<file path="config.mk">
export PLATFORM = ihp-sg13g2
export DESIGN_NAME = alu_exec
export DESIGN_NICKNAME = d
export VERILOG_FILES = /design/src/rtl/alu_pkg.sv /design/src/rtl/alu_exec_mul_iter.sv /design/src/rtl/alu_exec.sv
export SDC_FILE = /design/constraint.sdc
export NUM_CORES = 1
export LEC_CHECK = 0
export BUFFER_PORTS_ARGS = -buffer_cell sg13g2_buf_1
export CAP_MARGIN = 20
export CELL_PAD_IN_SITES_DETAIL_PLACEMENT = 0
export CELL_PAD_IN_SITES_GLOBAL_PLACEMENT = 1
export CORE_MARGIN = 22
export CORE_UTILIZATION = 46
export DETAILED_ROUTE_END_ITERATION = 8
export GPL_TIMING_DRIVEN = 1
export PLACE_DENSITY_LB_ADDON = 0.1
export SKIP_CTS_REPAIR_TIMING = 1
export SKIP_LAST_GASP = 1
export SLEW_MARGIN = 40
export SYNTH_ARGS = -nofsm -noshare
export SYNTH_HDL_FRONTEND = slang
export SYNTH_SLANG_ARGS = --single-unit
</file>
<file path="constraint.sdc">
create_clock -name clk -period 2.76 [get_ports clk]
set_input_delay 0.552 -clock clk [delete_from_list [all_inputs] [get_ports clk]]
set_output_delay 0.552 -clock clk [all_outputs]
set_load 0.01 [all_outputs]
</file>
<file path="src/rtl/alu_pkg.sv">
// alu_pkg: ALU control encodings shared with the ALU control decoder, plus execute-stage FSM states.
package alu_pkg;
  localparam logic [3:0] ALU_AND   = 4'b0000;
  localparam logic [3:0] ALU_OR    = 4'b0001;
  localparam logic [3:0] ALU_ADD   = 4'b0010;
  localparam logic [3:0] ALU_SUB   = 4'b0110;
  localparam logic [3:0] ALU_SLT   = 4'b0111;
  localparam logic [3:0] ALU_NOR   = 4'b1100;
  localparam logic [3:0] ALU_MULTU = 4'b1000;
  typedef enum logic [1:0] {IDLE, EXEC, MUL} state_t;
endpackage

</file>
<file path="src/rtl/alu_exec_mul_iter.sv">
// mul_iter: iterative shift-add unsigned multiplier, one partial product per clock, WIDTH iterations.
module mul_iter #(
  parameter int WIDTH = 32
) (
  input  logic               clk,
  input  logic               rst_n,
  input  logic               i_load,
  input  logic [WIDTH-1:0]   i_a,
  input  logic [WIDTH-1:0]   i_b,
  output logic               o_busy,
  output logic               o_done,
  output logic [2*WIDTH-1:0] o_prod
);
  localparam int CW = $clog2(WIDTH + 1);
  logic [WIDTH-1:0]   r_mcand;
  logic [2*WIDTH-1:0] r_prod;
  logic [CW-1:0]      r_cnt;
  logic               r_busy;
  logic               r_done;
  logic [WIDTH:0]     w_sum;
  // multiplier sits in the low half and is consumed one bit per shift
  assign w_sum = {1'b0, r_prod[2*WIDTH-1:WIDTH]} + (r_prod[0] ? {1'b0, r_mcand} : '0);
  always_ff @(posedge clk or negedge rst_n) begin
    if (!rst_n) begin
      r_mcand <= '0;
      r_prod  <= '0;
      r_cnt   <= '0;
      r_busy  <= 1'b0;
      r_done  <= 1'b0;
    end else begin
      r_done <= 1'b0;
      if (i_load) begin
        r_mcand <= i_a;
        r_prod  <= {{WIDTH{1'b0}}, i_b};
        r_cnt   <= '0;
        r_busy  <= 1'b1;
      end else if (r_busy) begin
        r_prod <= {w_sum, r_prod[WIDTH-1:1]};
        r_cnt  <= r_cnt + 1'b1;
        if (r_cnt == CW'(WIDTH - 1)) begin
          r_busy <= 1'b0;
          r_done <= 1'b1;
        end
      end
    end
  end
  assign o_busy = r_busy;
  assign o_done = r_done;
  assign o_prod = r_prod;
endmodule

</file>
<file path="src/rtl/alu_exec.sv">
// alu_exec: execute-stage ALU with start/ready/done handshake and registered result/zero.
// Define MULT_EN to add the iterative MULTU operation (code 1000) and the MUL state.
module alu_exec
  import alu_pkg::*;
#(
  parameter int WIDTH = 32
) (
  input  logic             clk,
  input  logic             rst_n,
  input  logic             start,
  input  logic [3:0]       alu_ctrl,
  input  logic [WIDTH-1:0] src_a,
  input  logic [WIDTH-1:0] src_b,
  output logic             ready,
  output logic             done,
  output logic [WIDTH-1:0] result,
  output logic [WIDTH-1:0] result_hi,
  output logic             zero
);
  state_t           r_state;
  logic [WIDTH-1:0] r_a;
  logic [WIDTH-1:0] r_b;
  logic [3:0]       r_op;
  logic [WIDTH-1:0] r_res;
  logic             r_zero;
  logic             r_done;
  logic [WIDTH-1:0] w_res;
  logic             w_accept;
  logic             w_to_mul;
  assign w_accept = start && r_state == IDLE;
  always_comb begin
    w_res = r_op == ALU_AND ? r_a & r_b :
            r_op == ALU_OR  ? r_a | r_b :
            r_op == ALU_ADD ? r_a + r_b :
            r_op == ALU_SUB ? r_a - r_b :
            r_op == ALU_SLT ? {{(WIDTH-1){1'b0}}, $signed(r_a) < $signed(r_b)} :
            r_op == ALU_NOR ? ~(r_a | r_b) : '0;
  end
`ifdef MULT_EN
  logic               w_mul_busy;
  logic               w_mul_done;
  logic               w_mul_load;
  logic [2*WIDTH-1:0] w_prod;
  logic [WIDTH-1:0]   r_hi;
  assign w_mul_load = w_accept && alu_ctrl == ALU_MULTU && !w_mul_busy;
  assign w_to_mul   = w_mul_load;
  mul_iter #(.WIDTH(WIDTH)) u_mul (
    .clk    (clk),
    .rst_n  (rst_n),
    .i_load (w_mul_load),
    .i_a    (src_a),
    .i_b    (src_b),
    .o_busy (w_mul_busy),
    .o_done (w_mul_done),
    .o_prod (w_prod)
  );
  always_ff @(posedge clk or negedge rst_n) begin
    if (!rst_n) r_hi <= '0;
    else if (r_state == EXEC) r_hi <= '0;
    else if (r_state == MUL && w_mul_done) r_hi <= w_prod[2*WIDTH-1:WIDTH];
  end
  assign result_hi = r_hi;
`else
  assign w_to_mul  = 1'b0;
  assign result_hi = '0;
`endif
  always_ff @(posedge clk or negedge rst_n) begin
    if (!rst_n) begin
      r_state <= IDLE;
      r_a     <= '0;
      r_b     <= '0;
      r_op    <= ALU_AND;
      r_res   <= '0;
      r_zero  <= 1'b1;
      r_done  <= 1'b0;
    end else begin
      r_done <= 1'b0;
      case (r_state)
        IDLE: if (w_accept) begin
          r_a     <= src_a;
          r_b     <= src_b;
          r_op    <= alu_ctrl;
          r_state <= w_to_mul ? MUL : EXEC;
        end
        EXEC: begin
          r_res   <= w_res;
          r_zero  <= w_res == '0;
          r_done  <= 1'b1;
          r_state <= IDLE;
        end
`ifdef MULT_EN
        MUL: if (w_mul_done) begin
          r_res   <= w_prod[WIDTH-1:0];
          r_zero  <= w_prod[WIDTH-1:0] == '0;
          r_done  <= 1'b1;
          r_state <= IDLE;
        end
`endif
        default: r_state <= IDLE;
      endcase
    end
  end
  assign ready  = r_state == IDLE;
  assign done   = r_done;
  assign result = r_res;
  assign zero   = r_zero;
endmodule

</file>
; Word-level counts from Yosys, hierarchy flattened
; Index checks and enable logic that the tools add are counted.
; W data, S select, Z words.
[word_totals]
mem_bits_rw = 0
input_bits = 71
latch_bits = 0
elab_cells = 34
rom_bits = 0
n_memories = 0
register_bits = 104
out_inout_bits = 67
[classes]
n_addsub = 2
n_shift = 0
n_eq_ne = 7
mux = 9
n_lt_le_gt_ge = 1
bitwise_logic = 3
n_div = 0
multipliers = 0
n_reduce_logical = 5
[ops]
columns = cell, n
row1 = $mux W32, 6
row2 = $add A32 B32 Y32, 1
row3 = $and A32 B32 Y32, 1
row4 = $logic_not A32 Y1, 1
row5 = $lt A32 B32 Y1, 1
row6 = $not A32 Y32, 1
row7 = $or A32 B32 Y32, 1
row8 = $sub A32 B32 Y32, 1
row9 = $eq A4 B3 Y1 const B, 2
row10 = $eq A4 B1 Y1 const B, 1
row11 = $eq A4 B2 Y1 const B, 1
row12 = $eq A4 B4 Y1 const B, 1
row13 = $logic_not A4 Y1, 1
row14 = $mux W2, 2
row15 = $eq A2 B1 Y1 const B, 1
row16 = $logic_not A2 Y1, 1
row17 = $ne A2 B1 Y1 const B, 1
row18 = $reduce_and A2 Y1, 1
row19 = $logic_and A1 B1 Y1, 1
row20 = $mux W1, 1

; Longest topological paths before layout
; Gate-level depths: netlist (run 1).
[logic_depth]
depth_word = 9
ltp_mapped = 16
mapped_depth_nobuf = 14

; Worst setup path before layout (run 1)
; No wires, ideal clock.
[synth_timing]
kind = reg2reg
start = reg r_b[8]
end = reg r_zero, in the netlist zero
setup_ps = 129
n_path_buf = 2
period_less_slack_ps = 2356
slack_ps = 404
arrival_ps = 2227
required_ps = 2631
path_stages_with_launch = 17
path_cell_list = dfrbpq_1 -> buf_16 -> xnor2_1 -> nand2b_1 -> or4_1 -> buf_2 -> a221oi_1 -> o21ai_1 -> a21o_1 -> a221oi_1 -> a21oi_1 -> xnor2_1 -> a221oi_1 -> nand4_1 -> or3_1 -> nor4_2 -> a22oi_1
[synth_between]
elab_chain_len = 9
elab_cells_between_ends = 13
classes_between = 2 x add/sub / 1 x order compare / 6 x mux / 3 x bitwise / 1 x reduce/logical
[synth_rtl]
columns = item, line_no
row1 = from (decl), alu_exec.sv:22  ; logic [WIDTH-1:0] r_b;
row2 = from (signal assigned), alu_exec.sv:81  ; r_b <= src_b;
row3 = "parallel branches: the longest is 7 deep, another holds $lt A32 B32 Y1", n/a
row4 = $mux W32 (*), alu_exec.sv:32  ; w_res = r_op == ALU_AND ? r_a & r_b :
row5 = $logic_not A32 Y1 (*), alu_exec.sv:87  ; r_zero <= w_res == '0;
row6 = to (signal assigned), alu_exec.sv:74  ; r_zero <= 1'b1;
row7 = to (signal assigned), alu_exec.sv:87
row8 = to (decl), alu_exec.sv:25  ; logic r_zero;
; Every way passes the cells marked *.
; A chain may end at the register's enable or synchronous reset.

; Final worst setup path (run 1)
[layout_timing]
start = reg r_a[8]
end = reg r_zero, in the netlist zero
[layout_between]
elab_chain_len = 9
elab_cells_between_ends = 13
classes_between = 2 x add/sub / 1 x order compare / 6 x mux / 3 x bitwise / 1 x reduce/logical
[layout_rtl]
columns = item, line_no
row1 = from (decl), alu_exec.sv:21  ; logic [WIDTH-1:0] r_a;
row2 = from (signal assigned), alu_exec.sv:80  ; r_a <= src_a;
row3 = "parallel branches: the longest is 7 deep, another holds $lt A32 B32 Y1", n/a
row4 = $mux W32 (*), alu_exec.sv:32
row5 = $logic_not A32 Y1 (*), alu_exec.sv:87
; Marked as above.

==> key figures, run 1 <==
Drt
  – Routed via count: 9987
  – Routed WL per cell: 28.9 um
  – DRT Wirelength: 44900 um
  – First-pass DRT Iterations: 6
  – Remaining DRCs: 0
  – Antenna viol nets, final: 0
  – First DRT Iteration DRCs: 585
  – Vias per cell: 6.43

Critical path
  – Worst EP arrival: roughly 2.8 ns
  – Crit path launch type: register
  – CP endpoint kind: register
  – WS Path Type: reg2reg
  – WP data required: 2.94 ns
  – Worst-path fanout max: 6

Power
  – Power density over cell area: 314 nW/um^2
  – Leakage power figure: between 1000 and 1500 nW
  – Comb pwr share: 35.1%
  – Pint: 3.99 mW
  – Seq pwr share: 41.9%
  – Worst vdd ir: 10.2 mV
  – NetSw: 1.92 mW
  – Switching Share: 32.4%
  – Clock share of power: 23.0%

Yosys
  – Cell taking the most area after synthesis: dfrbpq_1
  – Compound-Gate Fraction of Synth Area: roughly 24%
  – Largest cells by area after synthesis: dfrbpq_1 30%, o21ai_1 10%, a21oi_1 5.9%, nand2_1 5.6%, nor2_1 5.3%
  – Mapped Avg Cell Area: between 10 and 15 um^2
  – Post-Syn Area: 16800 um^2
  – Synth cell count leaders: 191 x o21ai_1, 131 x nand2_1, 122 x nor2_1
  – Synth unique cells: 37
  – Top cell type's share of synthesized area: 30.0%
  – Seq/Total Area, Yosys: 30.0%
  – Simple-gate area share of the yosys netlist: 26.8%
  – Post-synth top flop: dfrbpq_1
  – Synth Register Bits: 103
  – Post-synthesis mux area share: 4.11%
  – Xor and xnor area share after synthesis: 4.40%
  – Top-count cell post-synth: o21ai_1
  – Gate Count Post-Synth: 1343
  – Largest family of logic cells by synthesized area: simple AND/OR/NAND/NOR gates
  – Synth warn: 1

Timing
  – Min cycle time layout: 2.62 ns
  – Unrepaired setup endpoints after global routing: false
  – Final setup vio count: 0
  – Max-fanout violation count: 1
  – Clk_skew: 0.0166 ns
  – Fin crit share: about 95%
  – Rel. slew slack: roughly four fifths
  – Worst Slack Setup Final: 0.138 ns
  – Worst-margin pin slew: 0.463 ns
  – Fmax: 381 MHz
  – Fin. Hold Viols: 0
  – Setup TNS: 0 ns
  – Slew Limit Fails: 0

Floorplanning
  – Die Y: 235 um
  – Initial Utilization: 46.6%
  – # IOs: 138
  – Die ar.: 55400 um^2
  – Die Wd: 235 um
  – N_taps: 0
  – Core area: 36100 um^2
  – FP Rows: 50

Global routing
  – Most Crowded Layer GR: Metal2
  – Metal4 GRT Util: 0%
  – First-pass GRT wire length: 67700 um
  – Antenna violations before repair: 0
  – Vias in the first global route: 10100
  – Grt Metal2 use: 22.6%
  – Largest net degree at the start of global routing: 17
  – GRT Overall Usage: 10.7%
  – Total gr overflow: 0
  – GR Util Metal3: 20.3%

Final layout
  – Area grow syn2layout: 12.0%
  – Inserted Diodes: 0
  – # nets final: 1616
  – Post-Layout Cell Count: between 1500 and 2000
  – Fillers: 2210
  – Fraction of layout cells with a size suffix above 1: 4.06%

Worst hold path
  – Worst Hold Class: reg2reg

Clock tree
  – Clock Pin Slew Worst Setup and Hold Paths: 0.03 ns
  – CTS tree: built
  – CTS Buf Count: 17
  – Clock Latency Late Sink: roughly 0.31 ns
  – CTS H-tree depth: 4
  – CTS Root Cell: buf_8
  – Clock Sinks: 103
  – CTS Buffer Depth: 2

Job
  – Max cap viols: 0

Place
  – RD Place Congestion: 0.533
  – Worst slack, placed: 0.0362 ns
  – Inst Count DP: between 1500 and 2000
  – DP HPWL: 37100 um
  – # port buffers: 105

Outcome
  – Outcome: finished, violations left
  – Failing checks: max-fanout violations
## logic make-up after synthesis
logic type,after synthesis
DFF,103
other,1
muxes,38
and+or+nand+nor,524
buffers and inverters,221
xor gates and xnor gates,51
AOI/OAI and AO/OA,405
## worst max-delay path, stage by stage (launching register included)
cell and delay (ns):
dfrbpq_2 0.21, xnor2_1 0.18, buf_1 0.11, buf_1 0.08, nand2b_1 0.09, or4_1 0.28
a221oi_1 0.20, o21ai_1 0.14, a21o_1 0.15, a221oi_1 0.16, a21oi_1 0.07, xnor2_1 0.11
a221oi_1 0.23, nand4_1 0.13, or3_1 0.17, nor4_2 0.12, a22oi_1 0.07
## path summary, 6_finish.rpt
kind | end | start | cells after the start | slack [ns]
setup / recovery | zero | r_a[8] | 16 | 0.14
setup reg to reg | zero | r_a[8] | 16 | 0.14
hold / removal | result[31] | result[31] | 2 | 0.29
max in group asynchronous | r_a[0] | rst_n | 4 | 1.51
hold reg to reg | result[31] | result[31] | 2 | 0.29
min in group asynchronous | r_b[23] | rst_n | 2 | 0.73
## registers in the layout, indices dropped and copies added (netlist names)
name / flops
r_a: 32
r_b: 32
result: 32
r_op: 4
done: 1
r_state: 1
zero: 1
## power groups by stage
| stage | Combinational [mW] | Sequential (mW) | Clock [mW] |
|---|---|---|---|
| 2_1_floorplan | 1.47 | 2.41 | 0 |
| 5_1_grt | 2.28 | 2.51 | 1.44 |
| 4_1_cts | 1.98 | 2.48 | 1.38 |
| 3_3_place_gp | 1.98 | 2.49 | 0 |
| 3_5_place_dp | 1.97 | 2.49 | 0 |
| 6_report | 2.07 | 2.48 | 1.36 |
## layout make-up
cell class / instances / area (um^2) / area share (%)
clock inverters: 9 / 49.0 / 0.260
inverters: 66 / 359 / 1.91
repair buffers: 307 / 2320 / 12.3
multi-input cells: 1018 / 10100 / 53.5
tie cells: 32 / 232 / 1.23
clock buffers: 17 / 749 / 3.98
flip-flops and latches: 103 / 5050 / 26.8
## per-stage QoR
| step | utilization (%) | hold WS, ns | power, mW | cell area (um^2) |
|---|---|---|---|---|
| 2_1_floorplan | - | 0.191 | 3.88 | 17100 |
| 3_3_place_gp | 49.3 | 0.285 | 4.47 | 17800 |
| 3_5_place_dp | 49.3 | 0.284 | 4.47 | 17800 |
| 4_1_cts | 51.5 | 0.293 | 5.84 | 18600 |
| 5_1_grt | 52.2 | 0.306 | 6.23 | 18800 |
| 6_report | 52.2 | 0.290 | 5.91 | 18800 |
## cell usage in the layout, fill, tap and decap left out, types with 2 or more instances in the layout
cell	instances
and3_1	8
nor2b_1	37
xnor2_1	28
buf_2	22
nand4_1	22
a21oi_1	109
nand3_1	40
nor3_1	45
nor4_2	6
a22oi_1	41
o21ai_1	191
tielo	32
and2_1	26
buf_4	3
buf_8	3
or4_1	5
nand2b_1	37
nor3_2	2
nand2_1	131
inv_1	75
buf_1	280
nand3b_1	8
nor2_1	122
nor4_1	11
a21o_1	21
or2_1	10
mux2_1	37
and4_1	4
dfrbpq_1	99
xor2_1	23
a221oi_1	42
or3_1	5
dfrbpq_2	4
buf_16	16
## metal layers
metal	wire length, um	share of wire (%)	vias to the layer above
Metal1	-	-	5101
Metal2	20300	45	4686
Metal3	23400	52	196
Metal4	1140	2.5	4
Metal5	24	0.053	-
Note: power is estimated with default switching activity, not from simulation.
==> run 2: changes to the inputs <==
--- a/config.mk
+++ b/config.mk
@@ -12,7 +12,7 @@
 export CORE_MARGIN = 22
 export CORE_UTILIZATION = 46
 export DETAILED_ROUTE_END_ITERATION = 8
-export GPL_TIMING_DRIVEN = 1
+export GPL_TIMING_DRIVEN = 0
 export PLACE_DENSITY_LB_ADDON = 0.1
 export SKIP_CTS_REPAIR_TIMING = 1
 export SKIP_LAST_GASP = 1
==> run 2 against run 1 <==
  * The run ends with max-fanout violations, negative setup slack unresolved
  * Combinational power increased by 19%
  * Flip-flop and latch count unchanged
  * Register-to-register slack got worse by 0.19 ns
  * Final area increased by 8.1%
  * Maximum frequency decreased by 6.9%
==> key figures, run 2 (synthesis gave the netlist of run 1 again) <==
Outcome
  – Outcome: finished, violations left (unchanged)
  – Failing checks: max-fanout violations, negative setup slack (was max-fanout violations)

Floorplanning
  – FP Rows: 50 (unchanged)
  – # IOs: 138 (unchanged)
  – N_taps: 0 (unchanged)
  – Initial Utilization: 46.6% (unchanged)
  – Die Wd: 235 um (unchanged)
  – Die Y: 235 um (unchanged)
  – Core area: 36100 um^2 (unchanged)
  – Die ar.: 55400 um^2 (unchanged)

Power
  – Pint: 4.16 mW (was 3.99 mW)
  – Clock share of power: 22.1% (was 23.0%)
  – NetSw: 2.08 mW (was 1.92 mW)
  – Comb pwr share: 39.5% (was 35.1%)
  – Power density over cell area: 307 nW/um^2 (was 314 nW/um^2)
  – Seq pwr share: 38.4% (was 41.9%)
  – Worst vdd ir: 5.42 mV (was 10.2 mV)
  – Leakage power figure: 1070 nW (was 1150 nW)
  – Switching Share: 33.4% (was 32.4%)

Clock tree
  – Clock Sinks: 103 (unchanged)
  – Clock Latency Late Sink: 0.31 ns (about the same)
  – CTS Buf Count: 17 (unchanged)
  – CTS tree: built (unchanged)
  – CTS H-tree depth: 4 (unchanged)
  – Clock Pin Slew Worst Setup and Hold Paths: 0.03 ns (about the same)
  – CTS Buffer Depth: 2 (unchanged)
  – CTS Root Cell: buf_8 (unchanged)

Place
  – DP HPWL: 44400 um (was 37100 um)
  – RD Place Congestion: 0.538 (was 0.533)
  – # port buffers: 105 (unchanged)
  – Placed Area: 18600 um^2 (was 17800 um^2)

Global routing
  – First-pass GRT wire length: 78700 um (was 67700 um)
  – Vias in the first global route: 10500 (was 10100)
  – Antenna violations before repair: 0 (unchanged)
  – Largest net degree at the start of global routing: 17 (unchanged)
  – GRT Overall Usage: 12.9% (was 10.7%)
  – Total gr overflow: 0 (unchanged)

Drt
  – First DRT Iteration DRCs: 883 (was 585)
  – Routed via count: 11100 (was 9987)
  – Remaining DRCs: 0 (unchanged)
  – Antenna viol nets, final: 0 (unchanged)
  – First-pass DRT Iterations: 5 (was 6)
  – DRT Wirelength: 55100 um (was 44900 um)
  – Routed WL per cell: 32.9 um (was 28.9 um)
  – Vias per cell: 6.63 (was 6.43)

Timing
  – Worst-margin pin slew: 0.456 ns (was 0.463 ns)
  – Worst Slack Setup Final: -0.0549 ns (was 0.138 ns)
  – Fin crit share: 102% (was 95.0%)
  – Rel. slew slack: 81.8% (was 81.5%)
  – Setup TNS: -0.0549 ns (was 0 ns)
  – Min cycle time layout: 2.81 ns (was 2.62 ns)
  – Fmax: 355 MHz (was 381 MHz)
  – Clk_skew: 0.0117 ns (was 0.0166 ns)
  – Slew Limit Fails: 0 (unchanged)
  – Max-fanout violation count: 1 (unchanged)
  – Fin. Hold Viols: 0 (unchanged)
  – Final setup vio count: 1 (was 0)
  – Unrepaired setup endpoints after global routing: true (was false)
  – Hold slack: 0.205 ns (was 0.290 ns)

Critical path
  – Cell mode on critical path: a221oi_1 (unchanged)
  – WS Path Type: reg2reg (unchanged)
  – CP endpoint kind: register (unchanged)
  – Slowest CP cell: nand4_1 (was or4_1)
  – Worst-path fanout max: 8 (was 6)
  – Worst EP arrival: 3.00 ns (was 2.80 ns)
  – Crit path launch type: register (unchanged)
  – Largest stage delay on the critical path: 0.25 ns (was 0.28 ns)
  – WP data required: 2.95 ns (was 2.94 ns)
  – CP cell instances: buf_1 > buf_1 > a22oi_1 > o21ai_1 > a221oi_1 > o21ai_1 > buf_8 > a221oi_1 > buf_2 > xnor2_1 > a221oi_1 > nand4_1 > nor4_2 > nand4_1 > or3_1 > nor4_2 > a22oi_1 (was xnor2_1 > buf_1 > buf_1 > nand2b_1 > or4_1 > a221oi_1 > o21ai_1 > a21o_1 > a221oi_1 > a21oi_1 > xnor2_1 > a221oi_1 > nand4_1 > or3_1 > nor4_2 > a22oi_1)

Final layout
  – Area grow syn2layout: 21.0% (was 12.0%)
  – Fraction of layout cells with a size suffix above 1: 9.01% (was 4.06%)
  – Fin area: 20400 um^2 (was 18800 um^2)
  – Most frequent cells in the layout: 346 x buf_1, 191 x o21ai_1, 131 x nand2_1 (was 280 x buf_1, 191 x o21ai_1, 131 x nand2_1)
  – Inserted Diodes: 0 (unchanged)
  – # nets final: 1740 (was 1616)
  – Commonest non-fill, non-tap cell in the layout: buf_1 (unchanged)

Worst hold path
  – Worst Hold Class: reg2reg (unchanged)

Job
  – Max cap viols: 0 (unchanged)
-- run 2: cell types whose count changed in the layout (fill, tap and decap cells not counted), moves of 8 or more --
cell / before / now
buf_4: 3 / 19
a21oi_2: 1 / 9
buf_2: 22 / 46
a21oi_1: 109 / 101
buf_1: 280 / 346
buf_8: 3 / 20
-- run 2: area by class of cell --
class | count | area [um^2]
Inverter | 66 | 363
Sequential cell | 103 | 5060
Clock inverter | 9 | 49.0
Multi-Input combinational cell | 1018 | 10200
Timing Repair Buffer | 281 | 2370
Clock buffer | 17 | 749
Buffer | 150 | 1330
Tie cell | 32 | 232
Fill cell | 2197 | 15700
-- run 2: path summary, 6_finish.rpt --
path                            startpoint    endpoint  slack [ns]  cells past startpoint
worst max-delay path                r_b[9]        zero       -0.05                     17
worst min-delay path            r_state[0]        done        0.21                      0
worst max register to register      r_b[9]        zero       -0.05                     17
worst min register to register  r_state[0]        done        0.21                      0
max in group asynchronous            rst_n      r_b[2]        1.08                      5
min in group asynchronous            rst_n  result[13]        0.76                      2
-- run 2: per-layer routing --
| metal | up-vias | wire [um] | GRT usage (%) |
|---|---|---|---|
| Metal5 | - | 121 | 0 |
| Metal4 | 16 | 3040 | 0.503 |
| Metal3 | 451 | 27100 | 22.7 |
| Metal2 | 5291 | 24800 | 28.8 |
| Metal1 | 5349 | - | - |
-- run 2: power groups by stage --
stage / combinational [mW] / sequential (mW) / clock [mW]
after floorplan: 1.47 / 2.41 / 0
after global placement: 2.09 / 2.41 / 0
after detailed placement: 2.20 / 2.40 / 0
after CTS: 2.21 / 2.38 / 1.39
after global routing: 2.67 / 2.41 / 1.46
final: 2.47 / 2.39 / 1.38
-- run 2: metrics by stage --
step                setup slack, ns  cells  power [mW]  utilization [%]
floorplan                     0.404   1374        3.88                -
global placement             -0.665   1479        4.50             49.4
detailed placement           -0.787   1589        4.60             51.6
CTS                          -0.805   1615        5.99             53.8
global route                 -0.129   1676        6.53             56.4
finish                      -0.0549   1676        6.24             56.4
-- run 2: critical path: cells and delay by family, from the launching register on --
kind / cells / cell delay [ns]
AND/OR/NAND/NOR: 5 / 0.98
AO/OA/AOI/OAI: 7 / 0.97
buffers and inverters: 4 / 0.50
flip-flops: 1 / 0.18
XOR/XNOR: 1 / 0.07
==> run 3: changes to the inputs <==
==> constraint.sdc (replaced) <==
create_clock -name clk -period 3.2 [get_ports clk]
set_input_delay 0.64 -clock clk [delete_from_list [all_inputs] [get_ports clk]]
set_output_delay 0.64 -clock clk [all_outputs]
set_load 0.01 [all_outputs]
==> run 3 against run 2 <==
  * The run ends with max-fanout violations unresolved
  * Via count is 2.5% lower
  * Sequential power down 14%
  * Count of clock-buffer cells in the layout unchanged
  * Cell count down 2.3%
  * Sequential share of layout area is 0.77 points higher
  * Final area decreased by 3.3%
  * Worst hold slack got worse by 0.0019 ns
  * Utilization shrank 1.9 points
==> key figures, run 3 (synthesis gave the netlist of run 1 again) <==
Clock tree
  – CTS tree: built (unchanged)
  – CTS Buffer Depth: 2 (unchanged)
  – CTS Root Cell: buf_8 (unchanged)
  – Clock Sinks: 103 (unchanged)
  – Clock Pin Slew Worst Setup and Hold Paths: 0.03 ns (about the same)
  – CTS H-tree depth: 4 (unchanged)
  – CTS Buf Count: 17 (unchanged)
  – Clock Latency Late Sink: 0.31 ns (about the same)

Final layout
  – Fraction of layout cells with a size suffix above 1: 5.01% (was 9.01%)
  – Post-Layout Cell Count: 1637 (was 1676)
  – Commonest non-fill, non-tap cell in the layout: buf_1 (unchanged)
  – Area grow syn2layout: 17.0% (was 21.0%)
  – Fin area: 19700 um^2 (was 20400 um^2)
  – Inserted Diodes: 0 (unchanged)
  – # nets final: 1701 (was 1740)
  – Most frequent cells in the layout: 341 x buf_1, 191 x o21ai_1, 131 x nand2_1 (was 346 x buf_1, 191 x o21ai_1, 131 x nand2_1)
  – Final Util: 54.5% (was 56.4%)

Critical path
  – WS Path Type: reg2reg (unchanged)
  – Crit path launch type: register (unchanged)
  – R2R Setup Slk: 0.15 ns (was -0.05 ns)
  – Worst EP arrival: 3.23 ns (was 3.00 ns)
  – CP endpoint kind: register (unchanged)
  – R2r startpoint: r_a[13] (was r_b[9])
  – Worst-path fanout max: 8 (unchanged)
  – FF-to-FF End: zero (unchanged)
  – WP data required: 3.38 ns (was 2.95 ns)
  – Worst R2R Path Depth: 17 (unchanged)

Floorplanning
  – N_taps: 0 (unchanged)
  – Initial Utilization: 46.6% (unchanged)
  – FP Rows: 50 (unchanged)
  – Die Wd: 235 um (unchanged)
  – Die Y: 235 um (unchanged)
  – Core area: 36100 um^2 (unchanged)
  – Die ar.: 55400 um^2 (unchanged)
  – # IOs: 138 (unchanged)

Global routing
  – Grt Metal2 use: 28.8% (unchanged)
  – First-pass GRT wire length: 78700 um (unchanged)
  – Antenna violations before repair: 0 (unchanged)
  – GR Util Metal3: 22.7% (unchanged)
  – Most Crowded Layer GR: Metal2 (unchanged)
  – Metal4 GRT Util: 0.503% (unchanged)
  – Total gr overflow: 0 (unchanged)
  – Vias in the first global route: 10500 (unchanged)
  – Largest net degree at the start of global routing: 17 (unchanged)
  – GRT Overall Usage: 12.9% (unchanged)

Timing
  – Worst-margin pin slew: 0.479 ns (was 0.456 ns)
  – Rel. slew slack: 80.9% (was 81.8%)
  – Fmax: 328 MHz (was 355 MHz)
  – Fin crit share: 95.2% (was 102%)
  – Unrepaired setup endpoints after global routing: false (was true)
  – Clk_skew: 0.0163 ns (was 0.0117 ns)
  – Max-fanout violation count: 1 (unchanged)
  – Final setup vio count: 0 (was 1)
  – Min cycle time layout: 3.05 ns (was 2.81 ns)
  – Hold slack: 0.203 ns (was 0.205 ns)
  – Slew Limit Fails: 0 (unchanged)
  – Fin. Hold Viols: 0 (unchanged)

Power
  – Power density over cell area: 267 nW/um^2 (was 307 nW/um^2)
  – Worst vdd ir: 5.93 mV (was 5.42 mV)
  – Leakage power figure: 1100 nW (was 1070 nW)

Job
  – Max cap viols: 0 (unchanged)

Place
  – RD Place Congestion: 0.538 (unchanged)
  – DP HPWL: 44400 um (unchanged)
  – # port buffers: 105 (unchanged)
  – Placed Area: 18600 um^2 (unchanged)
  – Inst Count DP: 1589 (unchanged)

Drt
  – Antenna viol nets, final: 0 (unchanged)
  – First-pass DRT Iterations: 5 (unchanged)
  – Routed WL per cell: 33.1 um (was 32.9 um)
  – Metal4 Wirelength: 2700 um (was 3040 um)
  – Metal3 WL post-DR: 26900 um (was 27100 um)
  – Routed via count: 10800 (was 11100)
  – Vias per cell: 6.61 (was 6.63)
  – Remaining DRCs: 0 (unchanged)
  – First DRT Iteration DRCs: 814 (was 883)
  – DRT Wirelength: 54200 um (was 55100 um)
  – Metal2 Wirelength: 24500 um (was 24800 um)

Worst hold path
  – Hold Crit Start: r_state[0] (unchanged)
  – Worst Hold Class: reg2reg (unchanged)
  – Hold endpoint: done (unchanged)
  – Cells on Worst Hold Path: 0 (unchanged)

Outcome
  – Outcome: finished, violations left (unchanged)
  – Failing checks: max-fanout violations (was max-fanout violations, negative setup slack)
## run 3: how the worst max path moves through the flow
stage | startpoint | to | slack, ns | cells after the start
2_1_floorplan | r_b[8] | zero | 0.84 | 16
3_3_place_gp | rst_n | r_a[5] | -0.31 | 1
3_5_place_dp | r_b[0] | zero | -0.35 | 18
4_1_cts | r_b[0] | zero | -0.36 | 18
5_1_grt | r_b[6] | zero | 0.0003 | 18
6_report | r_a[13] | zero | 0.15 | 17
## run 3: metal layers
layer / part of all wire [%] / up-vias
Metal1: - / 5277
Metal2: 45 / 5164
Metal3: 50 / 370
Metal4: 5.0 / 14
Metal5: 0.20 / -
## run 3: critical path: stages (launching register included)
cell and delay [ns]:
dfrbpq_1 0.19, buf_8 0.07, buf_1 0.15, xor2_1 0.32
and2_1 0.17, nand3_1 0.12, nor4_1 0.22, a221oi_1 0.13
buf_2 0.14, nor2b_1 0.13, mux2_1 0.19, a221oi_1 0.13
nor2b_2 0.19, and4_1 0.16, nand4_1 0.21, or3_1 0.21
nor4_2 0.13, a22oi_1 0.07
## run 3: stage by stage
stage | power (mW) | TNS, ns | worst slack, ns
CTS | 5.17 | -0.365 | -0.365
detailed placement | 3.97 | -0.347 | -0.347
global route | 5.51 | 0 | 0.000255
global placement | 3.88 | -26.34 | -0.313
floorplan | 3.34 | 0 | 0.844
finish | 5.26 | 0 | 0.153
## run 3: final cells by class
type                    count  area [um^2]
plain buffers             155         1420
clock buffers              17          749
clock inverters             9         49.0
fillers                  2231        16400
inverters                  66          359
multi-input cells        1018        10100
flip-flops and latches    103         5050
tie cells                  32          232
repair buffers            237         1770
## run 3: report_power, final
group	switching (mW)	internal (mW)
clock network	0.432	0.758
registers	0.0686	1.99
logic	1.26	0.755
